--- src/rtl/cla_add_scheduler_if.sv ---
//==============================================================================
// cla_add_scheduler_if : requester and response bus of the shared adder scheduler
// Rev 1.0 - initial release
//==============================================================================
`default_nettype none

interface cla_add_scheduler_if #(
  parameter int NREQ  = 4,
  parameter int W     = 16,
  parameter int WORDS = 2
);
  localparam int OW  = W * WORDS;
  localparam int IDW = $clog2(NREQ);

  logic [NREQ-1:0]    req_valid;
  logic [NREQ-1:0]    req_ready;
  logic [NREQ*OW-1:0] req_a;
  logic [NREQ*OW-1:0] req_b;
  logic [NREQ-1:0]    req_cin;
  logic               rsp_valid;
  logic               rsp_ready;
  logic [IDW-1:0]     rsp_id;
  logic [OW-1:0]      rsp_sum;
  logic               rsp_cout;

  modport master (
    output req_valid, req_a, req_b, req_cin, rsp_ready,
    input  req_ready, rsp_valid, rsp_id, rsp_sum, rsp_cout
  );

  modport slave (
    input  req_valid, req_a, req_b, req_cin, rsp_ready,
    output req_ready, rsp_valid, rsp_id, rsp_sum, rsp_cout
  );
endinterface

`default_nettype wire

--- src/rtl/cla_add_scheduler.sv ---
//==============================================================================
// cla_add_scheduler : round-robin sharing of one W-bit adder, multi-word add
// Rev 1.0 - initial release
//==============================================================================
`default_nettype none

module cla_add_scheduler #(
  parameter int NREQ  = 4,
  parameter int W     = 16,
  parameter int WORDS = 2
) (
  input  wire logic           clk,
  input  wire logic           rst_n,
  cla_add_scheduler_if.slave  bus,
  output logic [W-1:0]        o_add_a,
  output logic [W-1:0]        o_add_b,
  output logic                o_add_cin,
  input  wire logic [W-1:0]   i_add_s,
  input  wire logic           i_add_cout
);
  localparam int OW  = W * WORDS;
  localparam int IDW = $clog2(NREQ);
  localparam int WIW = (WORDS > 1) ? $clog2(WORDS) : 1;

  typedef enum logic [1:0] {
    S_IDLE = 2'd0,
    S_EXEC = 2'd1,
    S_RESP = 2'd2
  } state_t;

  state_t          r_state;
  logic [IDW-1:0]  r_last;
  logic [IDW-1:0]  r_id;
  logic [WIW-1:0]  r_idx;
  logic [OW-1:0]   r_a;
  logic [OW-1:0]   r_b;
  logic [OW-1:0]   r_acc;
  logic            r_add_cin;
  logic            r_rsp_valid;
  logic [IDW-1:0]  r_rsp_id;
  logic [OW-1:0]   r_rsp_sum;
  logic            r_rsp_cout;

  logic            w_any;
  logic [IDW-1:0]  w_gidx;
  logic [OW-1:0]   w_sel_a;
  logic [OW-1:0]   w_sel_b;
  logic            w_sel_cin;
  logic [OW-1:0]   w_acc_next;

  // Scan from farthest to nearest so the requester closest after r_last wins.
  always_comb begin
    logic [IDW:0]   j_full;
    logic [IDW-1:0] j;
    w_any  = 1'b0;
    w_gidx = '0;
    j_full = '0;
    j      = '0;
    for (int k = NREQ; k >= 1; k--) begin
      j_full = {1'b0, r_last} + (IDW+1)'(k);
      if (j_full >= (IDW+1)'(NREQ))
        j_full = j_full - (IDW+1)'(NREQ);
      j = j_full[IDW-1:0];
      if (bus.req_valid[j]) begin
        w_any  = 1'b1;
        w_gidx = j;
      end
    end
  end

  always_comb begin
    w_sel_a   = '0;
    w_sel_b   = '0;
    w_sel_cin = 1'b0;
    for (int k = 0; k < NREQ; k++) begin
      if (w_gidx == IDW'(k)) begin
        w_sel_a   = bus.req_a[k*OW +: OW];
        w_sel_b   = bus.req_b[k*OW +: OW];
        w_sel_cin = bus.req_cin[k];
      end
    end
  end

  // Result words enter at the top so word 0 ends at the bottom after WORDS steps.
  generate
    if (WORDS > 1) begin : g_acc_multi
      assign w_acc_next = {i_add_s, r_acc[OW-1:W]};
    end else begin : g_acc_single
      assign w_acc_next = i_add_s;
    end
  endgenerate

  assign bus.req_ready = (rst_n && (r_state == S_IDLE) && w_any)
                       ? (NREQ'(1) << w_gidx) : '0;
  assign bus.rsp_valid = r_rsp_valid;
  assign bus.rsp_id    = r_rsp_id;
  assign bus.rsp_sum   = r_rsp_sum;
  assign bus.rsp_cout  = r_rsp_cout;

  // Operands shift down one word per EXEC cycle and are all-zero outside EXEC.
  assign o_add_a   = r_a[W-1:0];
  assign o_add_b   = r_b[W-1:0];
  assign o_add_cin = r_add_cin;

  always_ff @(posedge clk or negedge rst_n) begin
    if (!rst_n) begin
      r_state     <= S_IDLE;
      r_last      <= IDW'(NREQ-1);
      r_id        <= '0;
      r_idx       <= '0;
      r_a         <= '0;
      r_b         <= '0;
      r_acc       <= '0;
      r_add_cin   <= 1'b0;
      r_rsp_valid <= 1'b0;
      r_rsp_id    <= '0;
      r_rsp_sum   <= '0;
      r_rsp_cout  <= 1'b0;
    end else begin
      case (r_state)
        S_IDLE: begin
          if (w_any) begin
            r_a       <= w_sel_a;
            r_b       <= w_sel_b;
            r_add_cin <= w_sel_cin;
            r_id      <= w_gidx;
            r_last    <= w_gidx;
            r_idx     <= '0;
            r_state   <= S_EXEC;
          end
        end
        S_EXEC: begin
          r_acc <= w_acc_next;
          r_a   <= r_a >> W;
          r_b   <= r_b >> W;
          if (r_idx == WIW'(WORDS-1)) begin
            r_add_cin   <= 1'b0;
            r_rsp_valid <= 1'b1;
            r_rsp_id    <= r_id;
            r_rsp_sum   <= w_acc_next;
            r_rsp_cout  <= i_add_cout;
            r_state     <= S_RESP;
          end else begin
            r_add_cin <= i_add_cout;
            r_idx     <= r_idx + WIW'(1);
          end
        end
        S_RESP: begin
          if (bus.rsp_ready) begin
            r_rsp_valid <= 1'b0;
            r_state     <= S_IDLE;
          end
        end
        default: r_state <= S_IDLE;
      endcase
    end
  end
endmodule

`default_nettype wire

--- src/flat_wrapper.sv ---
// flat-port wrapper written by rule: the top's interface ports become plain ports
module cla_add_scheduler_flat 
#(
  parameter int NREQ  = 4,
  parameter int W     = 16,
  parameter int WORDS = 2
)
  (clk, rst_n, o_add_a, o_add_b, o_add_cin, i_add_s, i_add_cout, bus_req_valid, bus_req_a, bus_req_b, bus_req_cin, bus_rsp_ready, bus_req_ready, bus_rsp_valid, bus_rsp_id, bus_rsp_sum, bus_rsp_cout);
  cla_add_scheduler_if #(.NREQ(NREQ), .W(W), .WORDS(WORDS)) bus_i ();
  input  wire logic clk;
  input  wire logic rst_n;
  output logic [W-1:0] o_add_a;
  output logic [W-1:0] o_add_b;
  output logic o_add_cin;
  input  wire logic [W-1:0] i_add_s;
  input  wire logic i_add_cout;
  input wire logic [$bits(bus_i.req_valid)-1:0] bus_req_valid;
  input wire logic [$bits(bus_i.req_a)-1:0] bus_req_a;
  input wire logic [$bits(bus_i.req_b)-1:0] bus_req_b;
  input wire logic [$bits(bus_i.req_cin)-1:0] bus_req_cin;
  input wire logic [$bits(bus_i.rsp_ready)-1:0] bus_rsp_ready;
  output wire logic [$bits(bus_i.req_ready)-1:0] bus_req_ready;
  output wire logic [$bits(bus_i.rsp_valid)-1:0] bus_rsp_valid;
  output wire logic [$bits(bus_i.rsp_id)-1:0] bus_rsp_id;
  output wire logic [$bits(bus_i.rsp_sum)-1:0] bus_rsp_sum;
  output wire logic [$bits(bus_i.rsp_cout)-1:0] bus_rsp_cout;
  assign bus_i.req_valid = bus_req_valid;
  assign bus_i.req_a = bus_req_a;
  assign bus_i.req_b = bus_req_b;
  assign bus_i.req_cin = bus_req_cin;
  assign bus_i.rsp_ready = bus_rsp_ready;
  assign bus_req_ready = bus_i.req_ready;
  assign bus_rsp_valid = bus_i.rsp_valid;
  assign bus_rsp_id = bus_i.rsp_id;
  assign bus_rsp_sum = bus_i.rsp_sum;
  assign bus_rsp_cout = bus_i.rsp_cout;
  cla_add_scheduler #(.NREQ(NREQ), .W(W), .WORDS(WORDS)) u_core (.clk(clk), .rst_n(rst_n), .bus(bus_i), .o_add_a(o_add_a), .o_add_b(o_add_b), .o_add_cin(o_add_cin), .i_add_s(i_add_s), .i_add_cout(i_add_cout));
endmodule
--- config.mk ---
export PLATFORM = asap7
export DESIGN_NAME = cla_add_scheduler_flat
export DESIGN_NICKNAME = d
export VERILOG_FILES = /design/src/rtl/cla_add_scheduler_if.sv /design/src/rtl/cla_add_scheduler.sv /design/src/flat_wrapper.sv
export SDC_FILE = /design/constraint.sdc
export NUM_CORES = 1
export LEC_CHECK = 0
export ABC_AREA = 1
export CELL_PAD_IN_SITES_DETAIL_PLACEMENT = 1
export CELL_PAD_IN_SITES_GLOBAL_PLACEMENT = 1
export CORE_MARGIN = 1.2
export CORE_UTILIZATION = 45
export CORNER = WC
export DETAILED_ROUTE_END_ITERATION = 8
export DONT_BUFFER_PORTS = 1
export PLACE_DENSITY = 0.77
export SYNTH_ARGS = -nofsm -noshare
export SYNTH_HDL_FRONTEND = slang
export SYNTH_SLANG_ARGS = --single-unit
--- constraint.sdc ---
# times in ps, capacitances in fF
create_clock -name clk -period 830 [get_ports clk]
set_clock_uncertainty 20 [all_clocks]
set_input_delay 83 -clock clk [delete_from_list [all_inputs] [get_ports clk]]
set_output_delay 83 -clock clk [all_outputs]
set_load 2 [all_outputs]
--- asap7_excerpts/config.mk ---
# Some lines of asap7/config.mk
# The design's config.mk overrides what is set with ?=.
export DONT_USE_CELLS          = *x1p*_ASAP7* *xp*_ASAP7*
export DONT_USE_CELLS          += SDF* ICG*
export PLACE_DENSITY ?= 0.60
export MIN_ROUTING_LAYER       ?= M2
export MIN_CLK_ROUTING_LAYER   ?= M4
export MAX_ROUTING_LAYER       ?= M7
--- asap7_excerpts/tech.lef ---
# Some lines of asap7/lef/asap7_tech_1x_201209.lef
LAYER M1
  TYPE ROUTING ;
  DIRECTION VERTICAL ;
  PITCH 0.036 ;
  WIDTH 0.018 ;
END M1
LAYER M2
  TYPE ROUTING ;
  DIRECTION HORIZONTAL ;
  WIDTH 0.018 ;
  PITCH 0.045 0.036 ;
END M2
LAYER M3
  TYPE ROUTING ;
  DIRECTION VERTICAL ;
  PITCH 0.036 ;
  WIDTH 0.018 ;
END M3
LAYER M4
  TYPE ROUTING ;
  DIRECTION HORIZONTAL ;
  PITCH 0.048 ;
  WIDTH 0.024 ;
END M4
LAYER M5
  TYPE ROUTING ;
  DIRECTION VERTICAL ;
  PITCH 0.048 ;
  WIDTH 0.024 ;
END M5
LAYER M6
  TYPE ROUTING ;
  DIRECTION HORIZONTAL ;
  PITCH 0.064 ;
  WIDTH 0.032 ;
END M6
LAYER M7
  TYPE ROUTING ;
  DIRECTION VERTICAL ;
  PITCH 0.064 ;
  WIDTH 0.032 ;
  TYPE ROUTING ;
  DIRECTION VERTICAL ;
END M7
# Some lines of asap7/lef/asap7sc7p5t_28_R_1x_220121a.lef
SITE asap7sc7p5t
  CLASS CORE ;
  SIZE 0.054 BY 0.270 ;
END asap7sc7p5t
--- asap7_excerpts/setRC.tcl ---
# Some lines of asap7/setRC.tcl
# Resistance in kohm and capacitance in fF, per um of wire. Final timing uses extracted values instead.
set_layer_rc -layer M2 -resistance 4.62311E-02 -capacitance 1.84542E-01
set_layer_rc -layer M3 -resistance 3.63251E-02 -capacitance 1.53955E-01
set_layer_rc -layer M4 -resistance 2.03083E-02 -capacitance 1.89434E-01
set_layer_rc -layer M5 -resistance 1.93005E-02 -capacitance 1.71593E-01
set_layer_rc -layer M6 -resistance 1.18619E-02 -capacitance 1.76146E-01
set_layer_rc -layer M7 -resistance 1.25311E-02 -capacitance 1.47030E-01
set_wire_rc -signal -resistance 3.23151E-02 -capacitance 1.73323E-01
set_wire_rc -clock -resistance 5.13971E-02 -capacitance 1.44549E-01
--- asap7_excerpts/cells.lib ---
/* Excerpt of the cell library that the flow read, with its values unchanged. It holds, for a
   selection of cell families, the type with the most instances after synthesis (run 1). It also
   covers part of the worst setup path after synthesis (run 1). Some of that path's arcs have their
   delay table, with only the index points near the path's slews and loads. Of an arc's conditions,
   only those that set its delay on the path are kept. Further tables are examples, with their first
   few index points only. Units and nominal conditions, the same in each file, are given once. Other
   cells, attributes and tables are omitted. */
/* asap7/lib/NLDM/asap7sc7p5t_AO_RVT_SS_nldm_211120.lib.gz */
library (asap7sc7p5t_AO_RVT_SS_nldm_211120) {
  delay_model : table_lookup;
  capacitive_load_unit (1,ff);
  leakage_power_unit : "1pW";
  time_unit : "1ps";
  voltage_unit : "1V";
  input_threshold_pct_fall : 50;
  input_threshold_pct_rise : 50;
  nom_temperature : 100;
  nom_voltage : 0.63;
  output_threshold_pct_fall : 50;
  output_threshold_pct_rise : 50;
  slew_lower_threshold_pct_fall : 10;
  slew_lower_threshold_pct_rise : 10;
  slew_upper_threshold_pct_fall : 90;
  slew_upper_threshold_pct_rise : 90;
  operating_conditions (PVT_0P63V_100C) {
    process : 1;
    temperature : 100;
    voltage : 0.63;
  }
  lu_table_template (delay_template_7x7_x1) {
    variable_1 : input_net_transition;
    variable_2 : total_output_net_capacitance;
  }
  cell (AO21x1_ASAP7_75t_R) {
    area : 0.08748;
    leakage_power () {
      value : 1595.57;
    }
    pin (Y) {
      direction : output;
      function : "(A1 * A2) + (B)";
    }
    pin (A1) {
      direction : input;
      capacitance : 0.514506;
      rise_capacitance : 0.514506;
      fall_capacitance : 0.50706;
    }
    pin (A2) {
      direction : input;
      capacitance : 0.528252;
      rise_capacitance : 0.528014;
      fall_capacitance : 0.528252;
    }
    pin (B) {
      direction : input;
      capacitance : 0.529141;
      rise_capacitance : 0.525341;
      fall_capacitance : 0.529141;
    }
  }
  cell (AOI21x1_ASAP7_75t_R) {
    area : 0.11664;
    pin (Y) {
      direction : output;
      function : "(!A1 * !B) + (!A2 * !B)";
      timing () {
        related_pin : "B";
        timing_sense : negative_unate;
        timing_type : combinational;
        when : "(A1 * !A2)";
        cell_rise (delay_template_7x7_x1) {
          index_1 ("20, 40");
          index_2 ("2.88, 5.76");
          values ( \
            "33.5064, 51.896", \
            "39.7861, 58.305" \
          );
        }
      }
    }
    pin (A1) {
      direction : input;
      capacitance : 1.02945;
      rise_capacitance : 1.02081;
      fall_capacitance : 1.02945;
    }
    pin (A2) {
      direction : input;
      capacitance : 0.885352;
      rise_capacitance : 0.885352;
      fall_capacitance : 0.883103;
    }
    pin (B) {
      direction : input;
      capacitance : 1.06635;
      rise_capacitance : 1.06635;
      fall_capacitance : 1.06424;
    }
  }
}
/* asap7/lib/NLDM/asap7sc7p5t_INVBUF_RVT_SS_nldm_220122.lib.gz */
library (asap7sc7p5t_INVBUF_RVT_SS_nldm_211120) {
  lu_table_template (delay_template_7x7_x1) {
    variable_1 : input_net_transition;
    variable_2 : total_output_net_capacitance;
  }
  cell (BUFx3_ASAP7_75t_R) {
    area : 0.08748;
    pin (Y) {
      direction : output;
      function : "A";
      timing () {
        related_pin : "A";
        timing_sense : positive_unate;
        timing_type : combinational;
        cell_rise (delay_template_7x7_x1) {
          index_1 ("20, 40");
          index_2 ("5.76, 11.52");
          values ( \
            "37.5719, 50.2205", \
            "44.2903, 56.9299" \
          );
        }
      }
    }
    pin (A) {
      direction : input;
      capacitance : 0.587707;
      rise_capacitance : 0.587656;
      fall_capacitance : 0.587707;
    }
  }
  cell (INVx1_ASAP7_75t_R) {
    area : 0.04374;
    leakage_power () {
      value : 707.158;
    }
    pin (Y) {
      direction : output;
      function : "!A";
    }
    pin (A) {
      direction : input;
      capacitance : 0.578766;
      rise_capacitance : 0.578766;
      fall_capacitance : 0.578112;
    }
  }
  cell (INVx2_ASAP7_75t_R) {
    area : 0.05832;
    pin (Y) {
      direction : output;
      function : "!A";
      timing () {
        related_pin : "A";
        timing_sense : negative_unate;
        timing_type : combinational;
        cell_fall (delay_template_7x7_x1) {
          index_1 ("20, 40");
          index_2 ("1.44, 2.88, 5.76");
          values ( \
            "12.669, 16.7959, 23.8112", \
            "17.0873, 22.8326, 31.5101" \
          );
        }
      }
    }
    pin (A) {
      direction : input;
      capacitance : 1.10936;
      rise_capacitance : 1.10936;
      fall_capacitance : 1.10765;
    }
  }
}
/* asap7/lib/NLDM/asap7sc7p5t_OA_RVT_SS_nldm_211120.lib.gz */
library (asap7sc7p5t_OA_RVT_SS_nldm_211120) {
  lu_table_template (delay_template_7x7_x1) {
    variable_1 : input_net_transition;
    variable_2 : total_output_net_capacitance;
  }
  cell (OAI21x1_ASAP7_75t_R) {
    area : 0.11664;
    leakage_power () {
      value : 1909.21;
    }
    pin (Y) {
      direction : output;
      function : "(!A1 * !A2) + (!B)";
      timing () {
        related_pin : "A1";
        timing_sense : negative_unate;
        timing_type : combinational;
        cell_rise (delay_template_7x7_x1) {
          index_1 ("10, 20");
          index_2 ("1.44, 2.88, 5.76");
          values ( \
            "21.1769, 30.4519, 48.7132", \
            "24.2141, 33.5061, 51.8059" \
          );
        }
      }
    }
    pin (A1) {
      direction : input;
      capacitance : 1.02824;
      rise_capacitance : 1.02824;
      fall_capacitance : 1.01848;
    }
    pin (A2) {
      direction : input;
      capacitance : 0.874367;
      rise_capacitance : 0.874367;
      fall_capacitance : 0.872499;
    }
    pin (B) {
      direction : input;
      capacitance : 1.16756;
      rise_capacitance : 1.16664;
      fall_capacitance : 1.16756;
    }
  }
}
/* asap7/lib/NLDM/asap7sc7p5t_SEQ_RVT_SS_nldm_220123.lib */
library (asap7sc7p5t_SEQ_RVT_SS_nldm_220123) {
  lu_table_template (delay_template_7x7) {
    variable_1 : input_net_transition;
    variable_2 : total_output_net_capacitance;
  }
  power_lut_template (passive_power_template_7x1) {
    variable_1 : input_transition_time;
  }
  cell (DFFASRHQNx1_ASAP7_75t_R) {
    area : 0.37908;
    leakage_power () {
      value : 4004.39;
    }
    pin (QN) {
      direction : output;
      function : "IQN";
      timing () {
        related_pin : "CLK";
        timing_sense : non_unate;
        timing_type : rising_edge;
        cell_fall (delay_template_7x7) {
          index_1 ("5, 10");
          index_2 ("2.88, 5.76");
          values ( \
            "103.894, 124.444", \
            "105.75, 126.286" \
          );
        }
      }
    }
    pin (CLK) {
      direction : input;
      capacitance : 0.433982;
      rise_capacitance : 0.433982;
      fall_capacitance : 0.433396;
      internal_power () {
        when : "(!D * !RESETN * !SETN * !QN)";
        rise_power (passive_power_template_7x1) {
          index_1 ("5, 10, 20");
          values ( \
            "0.212268, 0.210696, 0.208206" \
          );
        }
      }
    }
    pin (D) {
      direction : input;
      capacitance : 0.527811;
      rise_capacitance : 0.527811;
      fall_capacitance : 0.521693;
    }
    pin (RESETN) {
      direction : input;
      capacitance : 0.704025;
      rise_capacitance : 0.704025;
      fall_capacitance : 0.701066;
    }
    pin (SETN) {
      direction : input;
      capacitance : 1.02641;
      rise_capacitance : 1.02641;
      fall_capacitance : 1.0259;
    }
    ff (IQN,IQNN) {
      clear : "!SETN";
      clocked_on : "CLK";
      next_state : "!D";
      preset : "!RESETN";
    }
  }
}
/* asap7/lib/NLDM/asap7sc7p5t_SIMPLE_RVT_SS_nldm_211120.lib.gz */
library (asap7sc7p5t_SIMPLE_RVT_SS_nldm_211120) {
  lu_table_template (delay_template_7x7_x1) {
    variable_1 : input_net_transition;
    variable_2 : total_output_net_capacitance;
  }
  cell (AND3x1_ASAP7_75t_R) {
    area : 0.08748;
    pin (Y) {
      direction : output;
      function : "(A * B * C)";
      timing () {
        related_pin : "A";
        timing_sense : positive_unate;
        timing_type : combinational;
        cell_rise (delay_template_7x7_x1) {
          index_1 ("40, 80");
          index_2 ("1.44, 2.88");
          values ( \
            "48.0964, 58.3239", \
            "57.2655, 67.7861" \
          );
        }
      }
    }
    pin (A) {
      direction : input;
      capacitance : 0.548668;
      rise_capacitance : 0.547046;
      fall_capacitance : 0.548668;
    }
    pin (B) {
      direction : input;
      capacitance : 0.511133;
      rise_capacitance : 0.511133;
      fall_capacitance : 0.501984;
    }
    pin (C) {
      direction : input;
      capacitance : 0.510343;
      rise_capacitance : 0.510343;
      fall_capacitance : 0.499426;
    }
  }
  cell (NAND2x1_ASAP7_75t_R) {
    area : 0.08748;
    leakage_power () {
      value : 1019.9;
    }
    pin (Y) {
      direction : output;
      function : "(!A) + (!B)";
    }
    pin (A) {
      direction : input;
      capacitance : 0.924899;
      rise_capacitance : 0.924899;
      fall_capacitance : 0.89242;
    }
    pin (B) {
      direction : input;
      capacitance : 0.924444;
      rise_capacitance : 0.924352;
      fall_capacitance : 0.924444;
    }
  }
  cell (NAND2x2_ASAP7_75t_R) {
    area : 0.1458;
    pin (Y) {
      direction : output;
      function : "(!A) + (!B)";
      timing () {
        related_pin : "A";
        timing_sense : negative_unate;
        timing_type : combinational;
        cell_rise (delay_template_7x7_x1) {
          index_1 ("10, 20, 40");
          index_2 ("1.44, 2.88");
          values ( \
            "16.5753, 21.4107", \
            "20.1572, 24.9434", \
            "26.9107, 32.4294" \
          );
        }
      }
    }
    pin (A) {
      direction : input;
      capacitance : 1.79122;
      rise_capacitance : 1.79122;
      fall_capacitance : 1.73033;
    }
    pin (B) {
      direction : input;
      capacitance : 1.91095;
      rise_capacitance : 1.91095;
      fall_capacitance : 1.90864;
    }
  }
}
Cells and area after synthesis (run 1), for the excerpt's cell types

Instances and area:

| cell type                     | number | total area (µm²) |
|---|---|---|
| NAND2x1                       | 190    | 16.621 |
| INVx1                         | 125    | 5.468 |
| DFFASRHQNx1                   | 124    | 47.006 |
| AO21x1                        | 104    | 9.098 |
| OAI21x1                       | 84     | 9.798 |
| AND3x1                        | 27     | 2.362 |
| AOI21x1                       | 10     | 1.166 |
| NAND2x2                       | 8      | 1.166 |
| BUFx3                         | 7      | 0.612 |
| INVx2                         | 2      | 0.117 |
| types not in the excerpt (18) | 310    | 33.330 |
| all cells                     | 991    | 126.744 |

Slew, load and delay along the worst setup path after synthesis (run 1)

OpenSTA, ideal clock, no wires.

Path kind: reg-to-output
Launch clock arrival: 0.0 ps

Arc by arc:

| cell type   | pins      | edges        | input transition (ps) | fanout | output load (fF) | cell delay (ps) |
|---|---|---|---|---|---|---|
| DFFASRHQNx1 | CLK to QN | rise to fall | 0.0                   | 4      | 3.94             | 109.6 |
| BUFx12f     | A to Y    | fall to fall | 70.0                  | 10     | 10.09            | 46.2 |
| NAND2x2     | A to Y    | fall to rise | 19.0                  | 2      | 2.28             | 22.6 |
| INVx2       | A to Y    | rise to fall | 27.6                  | 1      | 1.02             | 13.0 |
| OAI21x1     | A1 to Y   | fall to rise | 12.2                  | 3      | 3.54             | 35.3 |
| NAND2x2     | A to Y    | rise to fall | 61.3                  | 3      | 3.10             | 26.2 |
| AOI21x1     | B to Y    | fall to rise | 26.7                  | 2      | 3.82             | 41.6 |
| NAND2x2     | B to Y    | rise to fall | 65.4                  | 4      | 3.69             | 30.0 |
| AOI21x1     | A1 to Y   | fall to rise | 34.4                  | 3      | 2.04             | 30.1 |
| BUFx4f      | A to Y    | rise to rise | 45.0                  | 10     | 8.95             | 47.2 |
| BUFx3       | A to Y    | rise to rise | 38.0                  | 10     | 9.44             | 51.7 |
| AND3x1      | A to Y    | rise to rise | 50.7                  | 1      | 2.00             | 54.6 |

Arrival time: 508.0 ps
Required time: 727.0 ps
Setup slack: 219.0 ps

==> results of run 1 <==
[worst max-delay path, delay by kind of cell (launching register included)]
family                 cells  cell delay [ps]
buffers and inverters      2              111
XOR/XNOR                   1               53
AND/OR/NAND/NOR            3              146
AO/OA/AOI/OAI              3               97
flip-flops                 1               95
[registers in the layout (all words and copies together) (netlist names)]
name,count
u_core.bus.rsp_id,2
u_core.bus.rsp_sum,32
u_core.r_a,32
u_core.r_state,2
u_core.o_add_cin,1
u_core.bus.rsp_cout,1
u_core.bus.rsp_valid,1
u_core.r_id,2
u_core.r_idx,1
u_core.r_acc,16
u_core.r_last,2
u_core.r_b,32
[worst paths after layout]
kind / from / end / slack (ps) / depth (start not counted)
max in group asynchronous: rst_n / u_core.r_a[3] / 623 / 6
worst min register to register: u_core.bus.rsp_valid / u_core.bus.rsp_valid / 66 / 1
worst min-delay path: bus_req_b[115] / u_core.r_b[19] / 1 / 4
worst max-delay path: u_core.r_last[0] / bus_req_ready[0] / 55 / 9
worst max register to register: u_core.r_last[0] / u_core.r_b[4] / 60 / 16
min in group asynchronous: rst_n / u_core.r_acc[22] / 32 / 5
[cell usage after synthesis]
cell         count
NAND2x1        190
INVx1          125
DFFASRHQNx1    124
AO21x1         104
OAI21x1         84
BUFx2           68
NOR2x1          57
AND2x2          56
AOI22x1         48
NOR3x1          40
AND3x1          27
AOI21x1         10
BUFx6f           9
OA21x2           9
NAND2x2          8
OR2x2            8
BUFx3            7
BUFx4f           3
BUFx12f          2
BUFx5            2
INVx2            2
NAND3x1          2
OAI22x1          1
OR3x1            1
OR4x1            1
TIEHIx1          1
XNOR2x1          1
XOR2x2           1
[per-layer routing]
layer	wire, um	global-route usage	up-vias	share of wire
M1	-	-	3786	-
M2	1317	0.2547	5658	0.33
M3	1901	0.2377	883	0.48
M4	534	0.06388	207	0.13
M5	236	0.04605	2	0.059
M6	0	0	2	0
M7	0	0	-	0
[stage by stage]
step / utilization / setup slack [ps] / cell area (um2) / hold slack [ps] / cells
after CTS: 0.5548 / 65.92 / 153.0 / -27.48 / 1431
after detailed placement: 0.4676 / 119.2 / 128.9 / 38.02 / 1155
after global placement: 0.4676 / 133.2 / 128.9 / 38.28 / 1155
final: 0.5786 / 55.12 / 159.5 / 1.272 / 1511
after global routing: 0.5786 / 33.38 / 159.5 / 1.476 / 1511
after floorplan: - / 219.0 / 132.1 / 20.16 / 1114
[cell type report]
type | instances | area share
clock buffers | 17 | 0.02111
clock inverters | 15 | 0.01709
inverters | 127 | 0.03546
multi-input cells | 648 | 0.4145
flip-flops and latches | 124 | 0.2946
well taps | 122 | 0.02230
tie cells | 124 | 0.03400
repair buffers | 334 | 0.1609
[cells by family (layout without fill, tap and decap cells)]
group / after synthesis / after routing
buffers and inverters: 218 / 493
AOI/OAI and AO/OA: 256 / 256
xor gates and xnor gates: 2 / 2
other: 1 / 124
and+or+nand+nor: 390 / 390
DFF: 124 / 124
[repair_timing]
action,4_1_cts,5_1_grt
setup endpoints to repair,3,0
hold endpoints to repair,224,36
hold buffers,242,78
setup buffers,2,0
==> impl_results.md, run 1 <==
* Startpoint class of the critical path: register
* Buffer depth of the longest clock path at 2
* Antenna cell count at 0
* Vias in the first global route at 9888
* Max Freq at 1291 MHz
* Crit path DAT at 672 ps
* RSZ-0062 raised after global routing: no
* Setup Viol. Count Final at 0
* Synth warn at 1
* First-pass iteration count of the detailed router at 4
* XOR/XNOR share of the synthesized area at 0.002646
* Area Growth Syn to Fin at 25.87%
* Gp weighted congestion at between 0.5 and 0.6
* Crit share post-route at 0.9336
* Pin count of the biggest net entering global routing at 125
* Horiz. Die Dim at roughly 19 um
* Boundary Pins at 357
* Final-report hold violation count at 0
* Sequential share of the synthesized area at 0.3709
* Syn avg cell area at 0.1279 um2
* Port Buf Inserts at 0
* Share of the synthesized area in the top cell type at 0.3709
* CTS tree: built
* Max H-tree Level at 4
* Die span in y at 19.18 um
* Core area at 275.7 um2
* Min cycle time layout at 774.9 ps
* Area leader, netlist: DFFASRHQNx1
* Starting Density at 0.4597
* Outcome: finished clean
* Via-per-instance ratio at 6.974
* Max_cap viols at 0
* Number of cell rows at 61
* Type of the tightest min-delay check: in -> reg
* Critical path capture point type: output port
* Setup TNS at 0 ps
* Max Slew Vio Count at 0
* Layout cell share with drive strength beyond 1 at 0.3261
* Worst-path maximum fanout at 58
* Data required, critical path at about 730 ps
* Largest family of logic cells by synthesized area: simple AND/OR/NAND/NOR gates
* Reg clk slew, reported paths at 29 ps
* Area of the die at 367.9 um2
* Yosys reg bits at 124
* Most frequent cells in the layout: BUFx2, NAND2x1, DFFASRHQNx1, TIEHIx1, INVx1
* Fill cell count at 2087
* Largest stage delay, worst path at between 90 and 100 ps
* Latest clock arrival within the worst-skew pair at 125 ps
* Gate Count Post-Synth at 991
* Slew HR at 0.09345
* Post-DRT Antenna Nets at 0
* Complex-gate fraction of the synthesized area at 0.2219
* First-pass GRT wire length at 5592 um
* Final HPWL DP at ~2400 um
* Register area at roughly 47 um2
* Area contributors post-synth: DFFASRHQNx1, NAND2x1, OAI21x1
* Unique cell type count in the Yosys netlist at 28
* Total vias in the final route at 10.54k
* Post-route DRC at 0
* Least-Margin Pin Slew at 290.1 ps
* Commonest non-fill, non-tap cell in the layout: BUFx2
* Crit path kind: reg -> out
* Layout Nets at 1660
* Area of the multi-input gates at approximately 66 um2
* WL final at 3990 um
* Adder-cell share of the synthesized area at 0
* Total track usage at 0.1219
* Critical path's slowest cell: DFFASRHQNx1
* Routed len/inst at 2.641 um
* Synth Cell Area at 126.7 um2
* CTS Buf Count at 17
* Overflow after GRT at 0
* Clock Root Buffer: BUFx4
* Critical-path cell list: BUFx6f, XOR2x2, OAI21x1, NAND2x2, AOI21x1, NAND2x2, AOI21x1, BUFx6f, AND3x1
* Simple-Gate Fraction of Synth Area at 0.2971
* CTS sink cnt at 124
* DRT iter0 DRCs at 210
Power of run 1 is not shown: default switching activity piles up to over one toggle a cycle in this logic, so the estimate is an artifact.
==> inputs of run 2 (changes only) <==
Clock period 830 ps to 785 ps, I/O delays scaled along.
==> run 2 against run 1 <==
The run now ends with hold timing, slew limit, setup timing unresolved. Utilization increased by 0.77 points. Flip-flop and latch count stayed put. Register-to-register slack worse by 72 ps. Largest cell class unchanged. Routed wire length rose by 3.7%. First-iteration DRC count decreased by 8.6%. Critical path type is now reg -> reg.
==> impl_results.md, run 2 (synthesis gave the netlist of run 1 again) <==
* Total track usage at 0.1237 (+0.001829)
* Gp weighted congestion at 0.5623 (+1.5%)
* Routed len/inst at 2.680 um (+1.5%)
* Min cycle time layout at about 800 ps
* CP top delay family: buffers and inverters
* CTS tree: built
* Pin count of the biggest net entering global routing at 125 (unchanged)
* Post-route DRC at 0 (unchanged)
* Max Slew Vio Count at 31 (+31)
* First-pass GRT wire length at 5652 um (+1.1%)
* Setup WS pre-CTS at 108.9 ps (-10.36 ps)
* Core area at 275.7 um2 (unchanged)
* Most frequent cells in the layout: BUFx2, NAND2x1, DFFASRHQNx1, TIEHIx1, INVx1
* Data required, critical path at 879 ps (+152 ps)
* Max H-tree Level at 4 (unchanged)
* Vias in the first global route at 9939 (+0.52%)
* Number of cell rows at 61 (unchanged)
* Critical path's slowest cell: DFFASRHQNx1
* Post-DRT Antenna Nets at 0 (unchanged)
* Layout Nets at 1692 (+1.9%)
* CTS Buf Count at 17 (unchanged)
* Final Util at 0.5863 (+0.007668)
* Area of the die at 367.9 um2 (unchanged)
* Total vias in the final route at 10.82k (+2.7%)
* Final HPWL DP at 2530 um (+4.3%)
* Reg clk slew, reported paths at 27 ps (-2 ps)
* Slew HR at -0.09962 (-0.1931)
* Failing checks: hold timing, slew limit, setup timing
* Worst setup margin at -12.49 ps (-67.61 ps)
* Setup Viol. Count Final at 1 (+1)
* Via-per-instance ratio at 7.014 (+0.57%)
* Least-Margin Pin Slew at 351.9 ps (+61.78 ps)
* Port Buf Inserts at 0 (unchanged)
* Fill cell count at 2132 (+2.2%)
* DRT iter0 DRCs at 192 (-8.6%)
* Max Freq at 1254 MHz
* Startpoint class of the critical path: register
* Max_cap viols at 0 (unchanged)
* Buffer depth of the longest clock path at 2 (unchanged)
* CTS sink cnt at 124 (unchanged)
* CP dominant cell by count: BUFx2
* Horiz. Die Dim at 19.18 um (unchanged)
* Critical path depth at 16 (+7)
* Largest stage delay, worst path at 87 ps (-8 ps)
* Die span in y at 19.18 um (unchanged)
* Layout cell share with drive strength beyond 1 at 0.3413 (+0.01518)
* Buf/Inv on CP at 6 (+4)
* Overflow after GRT at 0 (unchanged)
* Critical path capture point type: register
* Area Growth Syn to Fin at 27.54%
* Final hold slack at -2.808 ps (-4.080 ps)
* Outcome: complete, but fails checks
* Commonest non-fill, non-tap cell in the layout: BUFx2
* Crit share post-route at 1.016
* Boundary Pins at 357 (unchanged)
* R2R depth at 16 (unchanged)
* WL final at 4136 um (+3.7%)
* Final-report hold violation count at 1 (+1)
* Crit path kind: reg -> reg
* Antenna cell count at 0 (unchanged)
* Starting Density at 0.4597 (unchanged)
* Latest clock arrival within the worst-skew pair at 126 ps (about the same)
* Type of the tightest min-delay check: in -> async
* Clock Root Buffer: BUFx4
* First-pass iteration count of the detailed router at 4 (unchanged)
* Critical-path cell list: BUFx3, XOR2x2, OAI21x1, NAND2x2, AOI21x1, NAND2x2, AOI21x1, BUFx12, NAND2x1, BUFx2, NAND2x1, BUFx2, NOR3x1, BUFx2, OAI21x1, BUFx2
* Crit path DAT at 892 ps (+220 ps)
* Worst-path maximum fanout at 58 (unchanged)
==> run 2: worst paths after layout <==
check	slack, ps	endpoint	startpoint
worst min-delay path	-3	u_core.bus.rsp_sum[17]	rst_n
min in group clk	9	u_core.bus.rsp_sum[30]	i_add_s[14]
max in group asynchronous	583	u_core.r_last[0]	rst_n
worst max-delay path	-12	u_core.r_b[6]	u_core.r_last[0]
worst min register to register	66	u_core.bus.rsp_valid	u_core.bus.rsp_valid
worst max register to register	-12	u_core.r_b[6]	u_core.r_last[0]
==> run 2: worst min-delay path, stage by stage <==
cell and delay [ps]:
BUFx2 19, BUFx2 23, BUFx8 71
==> run 2: cell type report <==
class / count / area, um2 / area share
clock buffer: 17 / 3.368 / 0.02084
clock inverter: 15 / 3.193 / 0.01975
inverter: 127 / 5.657 / 0.03500
multi-input combinational: 648 / 66.12 / 0.4090
sequential: 124 / 47.01 / 0.2908
tap: 122 / 3.558 / 0.02201
tie: 124 / 5.424 / 0.03355
timing repair buffer: 366 / 27.32 / 0.1690
==> run 2: through the flow <==
stage	setup TNS, ps	instance area [um2]	hold WS, ps	instances
floorplan	0	132.1	15.66	1114
global placement	0	129.3	34.19	1162
detailed placement	0	129.3	33.59	1162
CTS	0	153.6	-33.37	1436
global route	-17.09	161.6	-10.27	1543
finish	-12.49	161.6	-2.808	1543
==> run 2: layer usage <==
layer	up-vias	track usage	wire length (um)
M5	2	0.05491	295
M6	0	0	0
M1	3851	-	-
M3	886	0.2413	1975
M2	5845	0.2475	1297
M7	-	0	0
M4	239	0.06865	568
==> run 2: repair_timing <==
item	in CTS	in global routing
hold buffers	242	107
pin swaps	0	0
hold endpoints to repair	224	30
setup buffers	0	0
setup endpoints to repair	3	11
Power of run 2 is left out for the same reason.
==> inputs of run 3 (changes only) <==
Settings changed: CORE_UTILIZATION 45 to 44, PLACE_DENSITY 0.77 to 0.78, SKIP_LAST_GASP from default to 1.
Clock period 785 ps to 730 ps, I/O delays scaled along.
==> run 3 against run 2 <==
The flow finishes with violations (hold timing, slew limit). Critical path depth increased by 2. Critical endpoint is now u_core.r_b[23]. Die area increased by 2.0%. Worst hold slack got worse by 5.2 ps. Clock-buffer cell count increased by 1. Global-route usage increased by 0.49 points. Final cell count increased by 6.7%. Non-clock buffer count increased by 102. Setup slack improved by 21 ps.
==> impl_results.md, run 3 (synthesis gave the netlist of run 1 again) <==
* Max_cap viols at 0 (unchanged)
* Worst-path maximum fanout at 21 (-64%)
* Failing checks: hold timing, slew limit
* Critical path's slowest cell: DFFASRHQNx1
* Total vias in the final route at 11.60k (+7.2%)
* Via-per-instance ratio at 7.042 (+0.39%)
* Startpoint class of the critical path: register
* Horiz. Die Dim at 19.37 um (+0.99%)
* Core area at 282.9 um2 (+2.6%)
* R2R Path End: u_core.r_b[23]
* Commonest non-fill, non-tap cell in the layout: BUFx2
* Boundary Pins at 357 (unchanged)
* Overflow after GRT at 0 (unchanged)
* Final-report hold violation count at 5 (+4)
* Final HPWL DP at 2632 um (+4.0%)
* Final Cell Area at 170.4 um2 (+5.4%)
* Pin count of the biggest net entering global routing at 119 (-4.8%)
* Max Slew Vio Count at 42 (+35%)
* Post-placement cell count at 1167 (+0.43%)
* Setup Viol. Count Final at 0 (-1)
* Final hold slack at -7.990 ps (-5.182 ps)
* Number of cell rows at 62 (+1.6%)
* Latest clock arrival within the worst-skew pair at 127 ps (about the same)
* Least-Margin Pin Slew at 337.3 ps (-14.56 ps)
* Area of the die at 375.3 um2 (+2.0%)
* Total track usage at 0.1287 (+0.004946)
* DRT iter0 DRCs at 201 (+4.7%)
* Antenna cell count at 0 (unchanged)
* Fill cell count at 2213 (+3.8%)
* Largest stage delay, worst path at 95 ps (+8 ps)
* Critical path capture point type: register
* CTS tree: built
* Vias in the first global route at 10.11k (+1.7%)
* Min cycle time layout at 721.2 ps (-76.29 ps)
* CTS Buf Count at 17 (unchanged)
* Reg clk slew, reported paths at 25 ps (-2 ps)
* First-pass GRT wire length at 5882 um (+4.1%)
* Post-route DRC at 0 (unchanged)
* Number of non-filler instances in the completed layout at 1647 (+6.7%)
* Routed len/inst at 2.944 um (+9.8%)
* Slew HR at -0.05412 (+0.04550)
* Starting Density at 0.4480 (-0.01175)
* Max Freq at 1387 MHz (+11%)
* Gp weighted congestion at 0.5783 (+2.8%)
* R2R depth at 18 (+2)
* Buffer depth of the longest clock path at 2 (unchanged)
* First-pass iteration count of the detailed router at 4 (unchanged)
* Clock Root Buffer: BUFx4
* CP dominant cell by count: BUFx2
* Setup TNS at 0 ps (+12.49 ps)
* Area Growth Syn to Fin at 34.43%
* Area of the multi-input gates at 66.32 um2 (+0.31%)
* Layout cell share with drive strength beyond 1 at 0.3880 (+0.04674)
* CTS sink cnt at 124 (unchanged)
* Layout Nets at 1794 (+6.0%)
* Data required, critical path at 802 ps (-77 ps)
* Register area at 47.01 um2 (unchanged)
* Port Buf Inserts at 0 (unchanged)
* RR Startpoint: u_core.r_last[0]
* Crit path kind: reg -> reg
* Critical-path cell list: BUFx6f, BUFx6f, NOR2x2, OAI21x1, BUFx2, AOI21x1, INVx1, AOI21x1, BUFx2, AOI21x1, BUFx3, BUFx10, AOI22x1, BUFx2, NAND2x1, BUFx2, AO21x1, BUFx2
* FF-to-FF setup slack at 9 ps (+21 ps)
* Type of the tightest min-delay check: in -> async
* RSZ-0062 raised after global routing: yes
* Outcome: complete, but fails checks
* Post-DRT Antenna Nets at 0 (unchanged)
* Most frequent cells in the layout: BUFx2, NAND2x1, DFFASRHQNx1, TIEHIx1, INVx1
* Crit path DAT at 794 ps (-98 ps)
* Die span in y at 19.37 um (+0.99%)
* Crit share post-route at 0.9880 (-0.02796)
* Max H-tree Level at 4 (unchanged)
* Post-DP Area at 129.6 um2 (+0.28%)
* WL final at 4849 um (+17%)
==> run 3: cell count changes in the layout (fill, tap and decap cells not counted), sizes merged <==
cell / delta
BUF: +103
INV: -1
==> run 3: worst max path at each step <==
stage | startpoint | to | slack [ps] | cells after the start
after floorplan | u_core.r_last[0] | bus_req_ready[2] | 129 | 11
after global placement | u_core.r_last[0] | u_core.r_b[21] | 65 | 13
after detailed placement | u_core.r_last[0] | u_core.r_b[27] | 46 | 13
after CTS | u_core.r_last[0] | bus_req_ready[0] | 3 | 10
after global routing | u_core.r_last[0] | u_core.r_a[6] | -15 | 19
final | u_core.r_last[0] | u_core.r_b[23] | 9 | 18
==> run 3: what timing repair did <==
| action | CTS | global route |
|---|---|---|
| setup buffers | 3 | 28 |
| hold buffers | 246 | 164 |
| pin swaps | 3 | 8 |
| setup endpoints to repair | 4 | 42 |
| endpoints found under the hold margin | 224 | 36 |
| cloned | 2 | 5 |
==> run 3: routing by layer <==
| metal | routed length [um] | share of wire | global-route usage |
|---|---|---|---|
| M4 | 629 | 0.13 | 0.06229 |
| M6 | 0 | 0 | 0 |
| M3 | 2426 | 0.50 | 0.2605 |
| M5 | 327 | 0.067 | 0.05129 |
| M2 | 1465 | 0.30 | 0.2588 |
| M7 | 0 | 0 | 0 |
==> run 3: through the flow <==
step | setup slack (ps) | util | hold WS (ps)
final | 8.796 | 0.6022 | -7.990
after global routing | -14.95 | 0.6022 | -6.987
after CTS | 2.932 | 0.5476 | -40.62
after detailed placement | 46.47 | 0.4582 | 28.55
after global placement | 64.78 | 0.4582 | 28.17
after floorplan | 129.0 | - | 10.16
==> run 3: final cells by class <==
class                           count  area share
Clock buffer                       18     0.02079
Clock inverter                     14     0.01754
Inverter                          127     0.03320
Multi-Input combinational cell    648      0.3893
Sequential cell                   124      0.2759
Tap cell                          124     0.02122
Tie cell                          124     0.03183
Timing Repair Buffer              468      0.2103
==> run 3: worst max-delay path, delay by kind of cell, from the launching register on <==
kind / cells / cell delay [ps]
and+or+nand+nor: 2 / 34
AOI/OAI and AO/OA: 6 / 162
buffers and inverters: 10 / 368
DFF: 1 / 95
Power of run 3 is left out for the same reason.
